[config.mk]
export PLATFORM = ihp-sg13g2
export DESIGN_NAME = morse_encoder
export DESIGN_NICKNAME = d
export VERILOG_FILES = /design/src/rtl/morse_pkg.sv /design/src/rtl/ascii2morse_rom.sv /design/src/rtl/morse_encoder.sv
export SDC_FILE = /design/constraint.sdc
export NUM_CORES = 1
export LEC_CHECK = 0
export ABC_AREA = 1
export ABC_CLOCK_PERIOD_IN_PS = 1800
export BUFFER_PORTS_ARGS = -buffer_cell sg13g2_buf_4
export CORE_AREA = 25 25 122 125
export CTS_CLUSTER_DIAMETER = 100
export DETAILED_ROUTE_END_ITERATION = 8
export DIE_AREA = 0 0 147 150
export PLACE_DENSITY = 0.88
export RECOVER_POWER = 50
export SLEW_MARGIN = 5
export SYNTH_ARGS = -nofsm -noshare
export SYNTH_HDL_FRONTEND = slang
export SYNTH_SLANG_ARGS = --single-unit
[constraint.sdc]
create_clock -name clk -period 1.8 [get_ports clk]
set_clock_uncertainty 0.1 [all_clocks]
set_input_delay 0.36 -clock clk [delete_from_list [all_inputs] [get_ports clk]]
set_output_delay 0.36 -clock clk [all_outputs]
set_load 0.01 [all_outputs]
[src/rtl/morse_pkg.sv]
// Shared types and timing constants for the ASCII-to-Morse transmitter.
// Codes are {count[2:0], pattern[4:0]}; pattern[count-1] is sent first, 1 = dash.
package morse_pkg;

    typedef enum logic [2:0] {
        IDLE,
        LOOKUP,
        MARK,
        SPACE,
        GAP
    } state_t;

    localparam logic [7:0] CODE_WORD_GAP        = 8'hE0;

    localparam logic [2:0] DOT_UNITS            = 3'd1;
    localparam logic [2:0] DASH_UNITS           = 3'd3;
    localparam logic [2:0] ELEM_GAP_UNITS       = 3'd1;
    localparam logic [2:0] LETTER_GAP_UNITS     = 3'd3;
    localparam logic [2:0] WORD_GAP_EXTRA_UNITS = 3'd4;

    function automatic logic [2:0] elem_units(input logic dash);
        return dash ? DASH_UNITS : DOT_UNITS;
    endfunction

endpackage

[src/rtl/ascii2morse_rom.sv]
// 256x8 synchronous ROM: ASCII character -> {count, pattern} Morse code.
// Lower-case letters fold onto upper-case; anything without a code reads 8'h00.
module ascii2morse_rom (
    input  logic       clk,
    input  logic [7:0] addr,
    output logic [7:0] data
);

    logic [7:0] up;
    logic [7:0] code;

    always_comb begin
        up = ((addr >= 8'h61) && (addr <= 8'h7A)) ? (addr - 8'h20) : addr;
        case (up)
            8'h20: code = 8'hE0;
            8'h30: code = 8'hBF;
            8'h31: code = 8'hAF;
            8'h32: code = 8'hA7;
            8'h33: code = 8'hA3;
            8'h34: code = 8'hA1;
            8'h35: code = 8'hA0;
            8'h36: code = 8'hB0;
            8'h37: code = 8'hB8;
            8'h38: code = 8'hBC;
            8'h39: code = 8'hBE;
            8'h41: code = 8'h41;
            8'h42: code = 8'h88;
            8'h43: code = 8'h8A;
            8'h44: code = 8'h64;
            8'h45: code = 8'h20;
            8'h46: code = 8'h82;
            8'h47: code = 8'h66;
            8'h48: code = 8'h80;
            8'h49: code = 8'h40;
            8'h4A: code = 8'h87;
            8'h4B: code = 8'h65;
            8'h4C: code = 8'h84;
            8'h4D: code = 8'h43;
            8'h4E: code = 8'h42;
            8'h4F: code = 8'h67;
            8'h50: code = 8'h86;
            8'h51: code = 8'h8D;
            8'h52: code = 8'h62;
            8'h53: code = 8'h60;
            8'h54: code = 8'h21;
            8'h55: code = 8'h61;
            8'h56: code = 8'h81;
            8'h57: code = 8'h63;
            8'h58: code = 8'h89;
            8'h59: code = 8'h8B;
            8'h5A: code = 8'h8C;
            default: code = 8'h00;
        endcase
    end

    always_ff @(posedge clk) begin
        data <= code;
    end

endmodule

[src/rtl/morse_encoder.sv]
// ASCII-to-Morse transmitter: one character per valid/ready handshake,
// keyed out as dots, dashes and gaps measured in TIMER_FINAL_VALUE+1 cycle units.
module morse_encoder
    import morse_pkg::*;
#(
    parameter int unsigned TIMER_FINAL_VALUE = 9_999_999
) (
    input  logic       clk,
    input  logic       reset,
    input  logic [7:0] din,
    input  logic       din_valid,
    output logic       din_ready,
    output logic       key,
    output logic       busy,
    output logic       bad_char
);

    localparam int unsigned TW = (TIMER_FINAL_VALUE > 0) ? $clog2(TIMER_FINAL_VALUE + 1) : 1;
    localparam logic [TW-1:0] TICK_LAST = TW'(TIMER_FINAL_VALUE);

    state_t        state_q, state_d;
    logic [TW-1:0] tick_q, tick_d;
    logic [2:0]    unit_q, unit_d;
    logic [2:0]    units_q, units_d;
    logic [2:0]    idx_q, idx_d;
    logic [4:0]    pat_q, pat_d;

    logic [7:0]    code;
    logic [2:0]    code_cnt;
    logic [4:0]    code_pat;
    logic [2:0]    idx_dec;
    logic          unit_done;
    logic          elem_done;

    // ROM samples din every cycle, so its output holds the accepted
    // character's code during LOOKUP.
    ascii2morse_rom u_rom (
        .clk  (clk),
        .addr (din),
        .data (code)
    );

    assign code_cnt  = code[7:5];
    assign code_pat  = code[4:0];
    assign idx_dec   = idx_q - 3'd1;
    assign unit_done = (tick_q == TICK_LAST);
    assign elem_done = unit_done && (unit_q == units_q - 3'd1);

    always_comb begin
        state_d   = state_q;
        tick_d    = tick_q;
        unit_d    = unit_q;
        units_d   = units_q;
        idx_d     = idx_q;
        pat_d     = pat_q;
        din_ready = 1'b0;
        key       = 1'b0;
        busy      = 1'b1;
        bad_char  = 1'b0;

        if ((state_q == MARK) || (state_q == SPACE) || (state_q == GAP)) begin
            if (unit_done) begin
                tick_d = '0;
                unit_d = unit_q + 3'd1;
            end else begin
                tick_d = tick_q + TW'(1);
            end
        end

        case (state_q)
            IDLE: begin
                busy      = 1'b0;
                din_ready = ~reset;
                if (din_valid) state_d = LOOKUP;
            end
            LOOKUP: begin
                if (code == CODE_WORD_GAP) begin
                    // Letter gap already sent by the previous character: 3 + 4 = 7 units.
                    state_d = GAP;
                    units_d = WORD_GAP_EXTRA_UNITS;
                end else if ((code_cnt == 3'd0) || (code_cnt > 3'd5)) begin
                    bad_char = 1'b1;
                    state_d  = IDLE;
                end else begin
                    pat_d   = code_pat;
                    idx_d   = code_cnt - 3'd1;
                    units_d = elem_units(code_pat[code_cnt - 3'd1]);
                    state_d = MARK;
                end
            end
            MARK: begin
                key = 1'b1;
                if (elem_done) begin
                    if (idx_q == 3'd0) begin
                        state_d = GAP;
                        units_d = LETTER_GAP_UNITS;
                    end else begin
                        state_d = SPACE;
                        units_d = ELEM_GAP_UNITS;
                    end
                end
            end
            SPACE: begin
                if (elem_done) begin
                    idx_d   = idx_dec;
                    units_d = elem_units(pat_q[idx_dec]);
                    state_d = MARK;
                end
            end
            GAP: begin
                if (elem_done) state_d = IDLE;
            end
            default: state_d = IDLE;
        endcase

        // Every transition changes state, so restarting the timer here
        // gives each element an exact units x U duration.
        if (state_d != state_q) begin
            tick_d = '0;
            unit_d = '0;
        end
    end

    always_ff @(posedge clk) begin
        if (reset) begin
            state_q <= IDLE;
            tick_q  <= '0;
            unit_q  <= '0;
            units_q <= '0;
            idx_q   <= '0;
            pat_q   <= '0;
        end else begin
            state_q <= state_d;
            tick_q  <= tick_d;
            unit_q  <= unit_d;
            units_q <= units_d;
            idx_q   <= idx_d;
            pat_q   <= pat_d;
        end
    end

endmodule

* Yosys cells after proc, flatten, opt, wreduce, memory -nomap -nowiden
Memories as Yosys holds them, arrays and structs flattened. A register that Yosys moved wholly into a read port is not among the register bits.
Cells that the tools add are included.
** Word-level totals
- Bits in registers :: 41
- ROM bits :: 1024
- Input port bits :: 11
- Output and inout bits :: 4
- Word-level logic and storage cells :: 81
- Memories kept :: 1
** Cells by class
- $add $sub $neg :: 6
- $lt $le $gt $ge :: 5
- Eq/ne operators :: 13
- Muxes and demuxes :: 32
- Bitwise gates (word level) :: 3
- Reductions and logical operators :: 15
** Memory list
- (name not given) :: words 128, bits a word 8, read ports 1, clocked after memory_dff 1, wr ports 0, RTL line ascii2morse_rom.sv:14 : case (up)
** Operators by type and width (count)
- $mux 3 :: 13
- $add 24x1->24 const B :: 1
- $eq 24x24->1 const B :: 1
- $mux 24 :: 1
- $pmux 3 s5 :: 1
- $logic_not 3->1 :: 3
- $pmux 3 s3 :: 1
- $sub 3x1->3 const B :: 3
- $eq 8x8->1 const B :: 1
- $ge 8x7->1 const B :: 1
- $le 8x7->1 const B :: 1
- $lt 3x4->1 const B :: 2
- $mux 1 :: 8
- $mux 2 :: 4
- $mux 8 :: 1
- $ne 2x2->1 const B :: 4
- $reduce_and 4->1 :: 2
- $sub 8x6->8 const B :: 1
- $bmux 1 s3 :: 2
- $eq 3x2->1 const B :: 2
- $pmux 3 s2 :: 1
- $add 3x1->3 const B :: 1
- $eq 3x1->1 const B :: 1
- $eq 3x3->1 :: 1
- 12 further kinds :: 17

* Logic depth before layout (Yosys ltp)
Gate-level depths: netlist of run 1.
- Word-level depth :: 7
- Mapped depth :: 15
- Mapped depth without buffers :: 13

* Hierarchy
From an unflattened synthesis of run 1, not the netlist that was laid out.
** Unflattened totals
- Cells, all modules :: 423
- Area, all modules :: 5622.8 sq um
** By module, submodules not included
- morse_encoder :: instances 1, cells an instance 310, area each 4278.3 sq um, seq. area each 2008.5 sq um
- ascii2morse_rom :: instances 1, cells an instance 113, area each 1344.5 sq um, seq. area each 391.9 sq um

* Worst setup path before layout of run 1
Ideal clock, no wire load.
- Kind :: register to register
- From :: register state_q[1]
- To :: register tick_q[3]
- Library setup time :: 0.129 ns
- Arrival :: 1.146 ns
- Required time :: 1.571 ns
- Setup slack :: 0.425 ns
- Cell stages (with the launch flop) :: 15
- Path buffers :: 2
- Clock period less this slack :: 1.375 ns
- Cells stage by stage :: dfrbpq_1 > inv_1 > nor2_1 > inv_1 > nor2_2 > inv_1 > nor2_2 > inv_1 > nor3_1 > nor2b_1 > nand3_1 > nand3_1 > buf_2 > buf_8 > nor3_1
** Between the ends
- Word-level cells in the longest chain between the ends :: 4
- Elaborated cells between the ends (all ways) :: 14
- Classes of those cells :: eq/ne (5); mux (5); reduce/logical (4)
** Ends and longest elaborated chain
- from (decl) :: RTL line morse_encoder.sv:21 : state_t state_q, state_d;
- from (signal assigned) :: RTL line morse_encoder.sv:133 : state_q <= state_d;
- $eq 3x3->1 (tied with other cells) :: RTL line morse_encoder.sv:61, morse_encoder.sv:70
- $pmux 3 s5 :: RTL line morse_encoder.sv:70 : case (state_q)
- $ne 3x3->1 :: RTL line morse_encoder.sv:118 : if (state_d != state_q) begin
- $reduce_or 2->1 (no line)
- to (signal assigned) :: RTL line morse_encoder.sv:134 : tick_q <= tick_d;
- to (decl) :: RTL line morse_encoder.sv:22 : logic [TW-1:0] tick_q, tick_d;
Several ways; a longest one is shown, not always the timed one.
A chain may end at the register's enable or synchronous reset.

* Final worst setup path of run 1
- From :: register tick_q[8]
- To :: register tick_q[1]
** Between the ends
- Word-level cells in the longest chain between the ends :: 6
- Elaborated cells between the ends (all ways) :: 9
- Classes of those cells :: eq/ne (2); mux (5); reduce/logical (2)
** Ends and longest elaborated chain
- $eq 24x24->1 (*) :: RTL line morse_encoder.sv:46 : assign unit_done = (tick_q == TICK_LAST);
- $logic_and 1x1->1 :: RTL line morse_encoder.sv:47 : assign elem_done = unit_done && (unit_q == units_q - 3'd1);
- $mux 3, on equally long branches :: RTL line morse_encoder.sv:111, morse_encoder.sv:93, morse_encoder.sv:104
- $pmux 3 s5 :: RTL line morse_encoder.sv:70
- $ne 3x3->1 :: RTL line morse_encoder.sv:118
- $reduce_or 2->1 (no line)
Mark *: on every way between the ends. The rest lies on a longest branch, timed or not.

==> results of run 1 <==
cell families (layout without fill, tap and decap cells):
kind of cell	after synthesis	in the layout	synth area share, %
AOI/OAI and AO/OA	73	73	12.3
xor gates and xnor gates	11	11	2.86
buffers and inverters	69	107	7.63
DFF	49	49	43.0
other	1	49	0.130
and+or+nand+nor	231	231	34.1
cell usage in the layout (no fill, tap or decap):
cell and instances:
nor2_1 77, inv_1 67, nand2_1 55, dfrbpq_1 49
tiehi 49, o21ai_1 35, nor3_1 33, a21oi_1 30
nand3_1 30, buf_4 20, buf_1 14, xnor2_1 7
nand4_1 6, nand2_2 5, nor2b_1 5, nor2_2 4
nor3_2 4, xor2_1 4, and2_1 4, a22oi_1 4
nor4_1 3, buf_2 3, inv_2 2, nand2b_1 2
a21o_1 2, a221oi_1 2, nor2b_2 1, nand3b_1 1
and3_1 1, dlygate4sd2_1 1
timing repair:
| item | 4_1_cts | 5_1_grt |
|---|---|---|
| setup buffers | 0 | 1 |
| resized for setup | 0 | 8 |
| endpoints found under the setup margin | 0 | 19 |
sequential cells by signal, summed over array words and instances (netlist names):
signal and count:
u_rom.data 8, units_q 3, pat_q 5, idx_q 3, unit_q 3, tick_q 24, state_q 3
cell usage after synthesis, types with 4 or more instances:
master | instances | area, um2
and2_1 | 4 | 36.3
nand2_2 | 4 | 43.5
o21ai_1 | 35 | 318
nor2_1 | 78 | 566
a22oi_1 | 4 | 43.4
a21oi_1 | 30 | 272
nand2_1 | 56 | 406
nor3_1 | 35 | 318
nand4_1 | 6 | 65.3
nand3_1 | 30 | 272
dfrbpq_1 | 49 | 2400
xnor2_1 | 7 | 102
xor2_1 | 4 | 58.1
inv_1 | 61 | 332
nor2b_1 | 5 | 45.4
metrics by stage:
stage / util (%) / hold slack (ns) / TNS (ns) / area [um2]
after floorplan: - / 0.172 / 0 / 5940
after global placement: 64.9 / 0.196 / 0 / 6150
after detailed placement: 64.9 / 0.204 / 0 / 6150
after CTS: 66.7 / 0.163 / 0 / 6320
after global routing: 66.9 / 0.154 / -0.0157 / 6340
final: 66.9 / 0.178 / 0 / 6340
path summary, 6_finish.rpt:
kind         slack (ns)                   start                  endpoint
max                0.14  tick_q[8]$_SDFFE_PP0P_    tick_q[1]$_SDFFE_PP0P_
max reg2reg        0.14  tick_q[8]$_SDFFE_PP0P_    tick_q[1]$_SDFFE_PP0P_
min reg2reg        0.22   pat_q[3]$_SDFFE_PP0P_     pat_q[3]$_SDFFE_PP0P_
min                0.18                  din[7]  u_rom.data[0]$_SDFF_PP0_
layout make-up:
class | instances | area share (%)
Clock buffer | 9 | 2.06
Timing Repair Buffer | 29 | 4.78
Multi-Input combinational cell | 315 | 43.8
Clock inverter | 7 | 0.601
Inverter | 62 | 5.38
Sequential cell | 49 | 37.8
Tie cell | 49 | 5.60
worst max-delay path, stage by stage, from the launching register on:
cell,delay [ns]
dfrbpq_1,0.21
nor2_1,0.12
nand2_1,0.07
nor3_1,0.12
nand3_1,0.18
nor3_2,0.11
nor2b_1,0.08
nand3_1,0.06
nand3_1,0.08
buf_2,0.13
buf_2,0.13
nor3_1,0.11
report_power, final:
part | switching, uW | internal [uW]
combinational | 127 | 65.2
clock | 233 | 196
sequential | 13.4 | 1500
total | 374 | 1760
layer usage:
metal | vias to the layer above | part of all wire (%)
Metal4 | 0 | 7.6
Metal2 | 1330 | 55
Metal5 | - | 0
Metal3 | 142 | 37
Metal1 | 1580 | -
==> results.toml, run 1 <==
[routing]
viasPerCell = 5.87
route.detailed.drc = 0
via_count = 3052
drtIter0Drc = 308
metal3_length_mm = 3.63
metal2_length_mm = 5.40
wl_per_cell_um = 18.8
wl_mm = 9.78
antenna_left = 0
metal4_length_um = 740
firstDrtPassIters = 4

[layout]
final-seq-area_um2 = 2400
multi_input_area_um2 = 2780
finalNonFillerCells = 520
nets = 526
fillers = 493
area_growth_pct = 13.5
antennaDiodeCount = 0
layout-drive-gt1-share_pct = 7.50

[worst_setup_path]
cp_data_arrival_time_ns = 1.65
required_ns = 1.79
start_kind = "flop"
end_kind = "flop"
critPathMaxFanout = 8
r2r_cells = 11
path_class = "reg -> reg"

[pwr]
power_uw = 2130
irDropWorstVdd_v = 0.00381
p_per_area_nw_per_um2 = 336
leakage_uw = 0.216

[placed_design]
dp.cells = 503
dp_hpwl_mm = 7.90
preCtsSetupSlack_ns = 0.0827
portBuffers = 14
gp_congestion = 0.468

[clock_tree]
clk_latency_ns = 0.23
root_buffer = "buf_4"
cts-hold-fix-buffers = 0
path_clk_slew_ns = 0.05
cts_buffers = 9
cts.path.max_buffers = 2
cts_tree = "done"
htree_levels = 3
clkSinkCount = 49

[sta]
finalSetupViolCount = 0
setup_ws_ns = 0.136
fmax_ghz = 0.601
finalCritPeriodShare_pct = 92.5
layout_min_cycle_time_ns = 1.66
slew_headroom_pct = 85.3
drv_fanout = 0
maxSlewViolCount = 0
worst_pin_slew_ns = 0.369
hold_violations = 0

[floorplanning]
die_h_um = 150
die_x_um = 147
tap_cells = 0
die_area_um2 = 22100
start_util_pct = 58.9
num_rows = 26
core_um2 = 9480
ios = 15

[synth]
yosysUniqueCellTypes = 29
dominantRegCellSynth = "dfrbpq_1"
yosysSeqAreaShare_pct = 43.0
syn_area_per_cell_um2 = 12.9
synthCells = 434
ys.warnings.count = 1
ys_ff_latch = 49
syn_area_um2 = 5590

[global_route]
gr-usage-metal2_pct = 18.7
grt_start_max_net_pins = 9
use_metal3_pct = 8.37
grtUsagemetal4_pct = 0.128
grt.busiest_layer = "Metal2"
grt_overflow = 0
antenna_found_initial = 0
grt_pass1_vias = 2944
grt_usage_pct = 6.44
grt_pass1_wl_mm = 16.7

[job]
drv_cap = 0

[worst_hold_path]
whs_path_depth = 2
hp-class = "in -> reg"

[outcome]
status = "finished, final reports clean"
No activity file was read; power rests on OpenSTA's default activity.
==> run 2: changes to the inputs <==
Settings changed: CORE_AREA 25 25 122 125 to 25 25 123 126, DIE_AREA 0 0 147 150 to 0 0 148 151, PLACE_DENSITY 0.88 to 0.87, SYNTH_HIERARCHICAL from default to 1.
==> results.toml, run 2 <==
[outcome]
status = "finished, final reports clean"

[layout]
area_growth_pct = 12.6
final_area_um2 = 6330
final_cell_mix = "nand2_1, nor2_1, inv_1, dfrbpq_1, tiehi"
layout-drive-gt1-share_pct = 9.61
antennaDiodeCount = 0
top_regs = "tick_q (24), u_rom/data (8), pat_q (5)"
largest_reg_flops = 24
nets = 516
layout_commonest_cell = "nand2_1"
largest-register = "tick_q"

[worst_setup_path]
required_ns = 1.81
crit_chain = "nand2_1, nor2_1, nand3_1, nor2b_2, nand4_1, nor3_2, nand4_1, xnor2_1, nor2_1"
end_kind = "flop"
cp_data_arrival_time_ns = 1.66
r2r_slack_ns = 0.15
critPathMaxFanout = 4
slowest_delay_ns = 0.24
path_class = "reg -> reg"
slowest_stage = "nand4_1"
cp_top_family = "simple AND/OR/NAND/NOR gates"
path_buf_inv = 0
start_kind = "flop"

[global_route]
grt_pass1_wl_mm = 15.4
grt_pass1_vias = 2722
antenna_found_initial = 0
grt_overflow = 0
grt_start_max_net_pins = 9
grt_usage_pct = 5.93

[placed_design]
placed_area_um2 = 6100
portBuffers = 14
gp_congestion = 0.510
dp_hpwl_mm = 7.03

[synth]
dominantRegCellSynth = "dfrbpq_1"
ys_ff_latch = 49
synthCells = 423
yosysSeqAreaShare_pct = 42.7
netlist.area_leader.share_pct = 42.7
ys.warnings.count = 4
yosysUniqueCellTypes = 33
syn_area_um2 = 5620
yosys-top-cells-area = "dfrbpq_1, nand2_1, nor2_1"
syn_area_per_cell_um2 = 13.3
synth.most_common_cell = "nand2_1"
synthTopCellsByCount = "nand2_1, nor2_1, inv_1, dfrbpq_1, a21oi_1"
yosysTopAreaCell = "dfrbpq_1"

[sta]
fmax_ghz = 0.607
fin_setup_tns_ns = 0
hold_violations = 0
finalSetupViolCount = 0
maxSlewViolCount = 0
slew_headroom_pct = 89.1
layout_min_cycle_time_ns = 1.65
rsz0062_at_grt = "false"
drv_fanout = 0
worst_pin_slew_ns = 0.274
finalCritPeriodShare_pct = 91.5

[floorplanning]
tap_cells = 0
ios = 15
num_rows = 26
core_um2 = 9580
die_area_um2 = 22300
die_h_um = 151
die_x_um = 148
start_util_pct = 58.7

[routing]
antenna_left = 0
drtIter0Drc = 287
wl_mm = 8.99
via_count = 2863
wl_per_cell_um = 17.6
viasPerCell = 5.61
firstDrtPassIters = 4
route.detailed.drc = 0

[job]
drv_cap = 0

[clock_tree]
cts_buffers = 9
path_clk_slew_ns = 0.05
cts_tree = "done"
cts.path.max_buffers = 2
root_buffer = "buf_4"
htree_levels = 3
clkSinkCount = 49
clk_latency_ns = 0.23

[worst_hold_path]
hp-class = "in -> reg"

[pwr]
leakage_uw = 0.226
irDropWorstVdd_v = 0.00434
p_per_area_nw_per_um2 = 336
[run 2: area by class of cell]
cell class	instances	area, um2
Clock buffer	9	131
Clock inverter	7	38.1
Fill cell	502	3250
Inverter	57	343
Multi-Input combinational cell	307	2730
Sequential cell	49	2400
Tie cell	49	356
Timing Repair Buffer	32	336
[run 2: stage by stage]
stage	hold slack (ns)	power, uW	util, %	std cells	setup slack (ns)
2_1_floorplan	0.176	1660	-	470	0.378
3_3_place_gp	0.202	1700	63.7	487	0.159
3_5_place_dp	0.208	1710	63.7	487	0.0246
4_1_cts	0.167	2130	65.5	503	0.0342
5_1_grt	0.158	2210	66.1	510	0.0165
6_report	0.176	2120	66.1	510	0.154
[run 2: power by group]
part / internal (uW) / switching, uW
clock: 196 / 239
combinational: 65.0 / 118
sequential: 1500 / 10.8
[run 2: kinds of logic after synthesis]
| family | after synthesis | synth area share (%) |
|---|---|---|
| AND/OR/NAND/NOR | 230 | 34.2 |
| buffers and inverters | 65 | 8.71 |
| AO/OA/AOI/OAI | 62 | 10.3 |
| flip-flops | 49 | 42.7 |
| XOR/XNOR | 15 | 3.87 |
| other | 2 | 0.258 |
[run 2: path summary, 6_finish.rpt]
kind / startpoint / to / cells after the start
min: din[7] / u_rom/data[1]$_SDFF_PP0_ / 2
max: tick_q[0]$_SDFFE_PP0P_ / tick_q[23]$_SDFFE_PP0P_ / 9
min reg2reg: u_rom/data[4]$_SDFF_PP0_ / pat_q[4]$_SDFFE_PP0P_ / 2
max reg2reg: tick_q[0]$_SDFFE_PP0P_ / tick_q[23]$_SDFFE_PP0P_ / 9
[run 2: routing by layer]
layer	up-vias	routed length, um	global-route usage (%)
Metal1	1511	-	-
Metal2	1250	5100	17.2
Metal3	102	3430	7.78
Metal4	0	461	0
Metal5	-	0	0
[run 2: repair_timing]
action / in CTS / in global routing
setup buffers: 0 / 7
hold buffers: 0 / 0
cloned: 0 / 0
setup endpoints to repair: 2 / 27
gates resized for setup: 1 / 5
pin swaps: 0 / 4
==> run 3: changes to the inputs <==
Settings changed: ABC_AREA 1 to default, CORE_AREA 25 25 123 126 to 25 25 124 127, DIE_AREA 0 0 148 151 to 0 0 149 152, HOLD_SLACK_MARGIN from default to 0.05, PLACE_DENSITY 0.87 to 0.89, SYNTH_HIERARCHICAL 1 to default.
==> results.toml, run 3 <==
[outcome]
status = "finished, final reports clean"

[pwr]
power_frac_clock_pct = 20.9
seqPwrFrac_pct = 70.6
irDropWorstVdd_v = 0.00226
p_per_area_nw_per_um2 = 322
p_sw_uw = 368
leakage_uw = 0.221
switching_share_pct = 17.3
combPwrFrac_pct = 8.6
p_int_uw = 1750

[global_route]
antenna_found_initial = 0
grt_pass1_wl_mm = 17.2
grt_usage_pct = 6.38
grt_overflow = 0
grt_start_max_net_pins = 9
grt_pass1_vias = 2966

[sta]
slew_headroom_pct = 87.5
maxSlewViolCount = 0
rsz0062_at_grt = "false"
worst_pin_slew_ns = 0.312
finalCritPeriodShare_pct = 94.3
hold_violations = 0
finalSetupViolCount = 0
fin_setup_tns_ns = 0
fmax_ghz = 0.589
drv_fanout = 0
layout_min_cycle_time_ns = 1.70

[placed_design]
dp.cells = 467
dp_hpwl_mm = 7.88
portBuffers = 14
gp_congestion = 0.498

[worst_setup_path]
start_kind = "flop"
r2r-start = "tick_q[7]$_SDFFE_PP0P_"
cp_top_family = "simple AND/OR/NAND/NOR gates"
crit_chain = "buf_1, nor2b_1, nor2b_1, nor2b_1, buf_4"
slowest_delay_ns = 0.22
crit_start = "state_q[0]$_SDFF_PP0_"
path_class = "reg -> out"
cpMostUsedCell = "nor2b_1"
required_ns = 1.34
critPathMaxFanout = 6
slowest_stage = "dfrbpq_1"
cp_data_arrival_time_ns = 1.24
path_buf_inv = 2
end_kind = "output pin"

[routing]
route.detailed.drc = 0
wl_per_cell_um = 21.3
via_count = 2993
antenna_left = 0
wl_mm = 10.4
viasPerCell = 6.15
drtIter0Drc = 262
firstDrtPassIters = 4

[clock_tree]
cts-hold-fix-buffers = 0
cts_buffers = 9
clkSinkCount = 49
htree_levels = 3
cts.path.max_buffers = 2
root_buffer = "buf_4"
cts_tree = "done"
clk_latency_ns = 0.23
path_clk_slew_ns = 0.05

[synth]
syn_area_um2 = 5930
yosys-top-cells-area = "dfrbpq_1, nor2_1, a21oi_1"
synth.most_common_cell = "dfrbpq_1"
syn_area_per_cell_um2 = 14.5
yosysTopAreaCell = "dfrbpq_1"
synthTopCellsByCount = "dfrbpq_1, nor2_1, nand2_1, a21oi_1, o21ai_1"
yosysUniqueCellTypes = 32
netlist.area_leader.share_pct = 40.5
yosysSeqAreaShare_pct = 40.5
synthCells = 408
dominantRegCellSynth = "dfrbpq_1"
ys_ff_latch = 49
ys.warnings.count = 1

[floorplanning]
ios = 15
die_x_um = 149
start_util_pct = 61.4
num_rows = 26
die_area_um2 = 22600
core_um2 = 9670
tap_cells = 0
die_h_um = 152

[layout]
multi_input_area_um2 = 3130
final_cell_mix = "dfrbpq_1, tiehi, nor2_1, buf_1, nand2_1"
largest-register = "tick_q"
nets = 493
fillers = 475
layout-drive-gt1-share_pct = 4.52
area_growth_pct = 10.9
top_regs = "tick_q (24), u_rom.data (8), pat_q (5)"
final-seq-area_um2 = 2400
finalNonFillerCells = 487
post-route-util_pct = 68.0
antennaDiodeCount = 0
largest_reg_flops = 24

[job]
drv_cap = 0

[worst_hold_path]
holdCritStartpoint = "din_valid"
hp-class = "in -> reg"
==> run 3: cell types whose count changed in the layout (fill, tap and decap cells not counted), moves of 11 or more <==
cell,before,now
nand2_1,69,32
inv_1,58,22
and2_1,1,26
nor2_1,65,43
buf_1,17,35
nand3_1,28,13
a22oi_1,2,14
mux2_1,0,11
==> run 3: layout make-up <==
cell class	instances	share of cell area, %
Clock buffer	9	1.99
Clock inverter	7	0.579
Inverter	15	1.24
Multi-Input combinational cell	310	47.6
Sequential cell	49	36.5
Tie cell	49	5.41
Timing Repair Buffer	48	6.73
==> run 3: logic make-up after synthesis <==
kind of cell | Yosys count | share of synthesized area, %
AND/OR/NAND/NOR | 190 | 28.7
other | 1 | 0.122
XOR/XNOR | 23 | 5.63
AO/OA/AOI/OAI | 86 | 14.8
multiplexers | 11 | 3.36
flip-flops | 49 | 40.5
buffers and inverters | 48 | 6.85
==> run 3: worst register-to-register path: stages, from the launching register on <==
cell and delay, ns:
dfrbpq_1 0.23, nor4_1 0.25, nand4_1 0.23, or2_1 0.18, nor3_1 0.12, o21ai_1 0.16
buf_1 0.16, and2_1 0.10
==> run 3: power groups by stage <==
stage          clock network (uW)  logic (uW)  registers (uW)
6_report                      443         181            1500
5_1_grt                       496         201            1490
4_1_cts                       449         180            1490
3_5_place_dp                    0         177            1520
3_3_place_gp                    0         172            1520
2_1_floorplan                   0         132            1510
==> run 3: what timing repair did <==
action | CTS | global route
setup endpoints to repair | 0 | 9
gates resized for setup | 0 | 1
setup buffers | 0 | 4
==> run 3: path summary, 6_finish.rpt <==
| kind | depth (start not counted) | slack (ns) | to |
|---|---|---|---|
| min reg2reg | 2 | 0.20 | tick_q[15]$_SDFFE_PP0P_ |
| max | 5 | 0.10 | bad_char |
| min | 3 | 0.20 | state_q[0]$_SDFF_PP0_ |
| max reg2reg | 7 | 0.17 | tick_q[8]$_SDFFE_PP0P_ |
==> run 3: per-stage QoR <==
stage	cell area (um2)	setup WS [ns]	power (uW)	hold slack, ns
after floorplan	6280	0.296	1640	0.163
after global placement	6380	0.197	1690	0.181
after detailed placement	6380	0.160	1690	0.189
after CTS	6550	0.104	2120	0.186
after global routing	6580	0.0129	2190	0.186
final	6580	0.103	2120	0.199
==> run 3: routing by layer <==
metal,global-route usage (%),routed length [um],vias to the layer above
Metal1,-,-,1551
Metal2,16.5,5570,1334
Metal3,9.54,4290,108
Metal4,0.218,501,0
Metal5,0,0,-
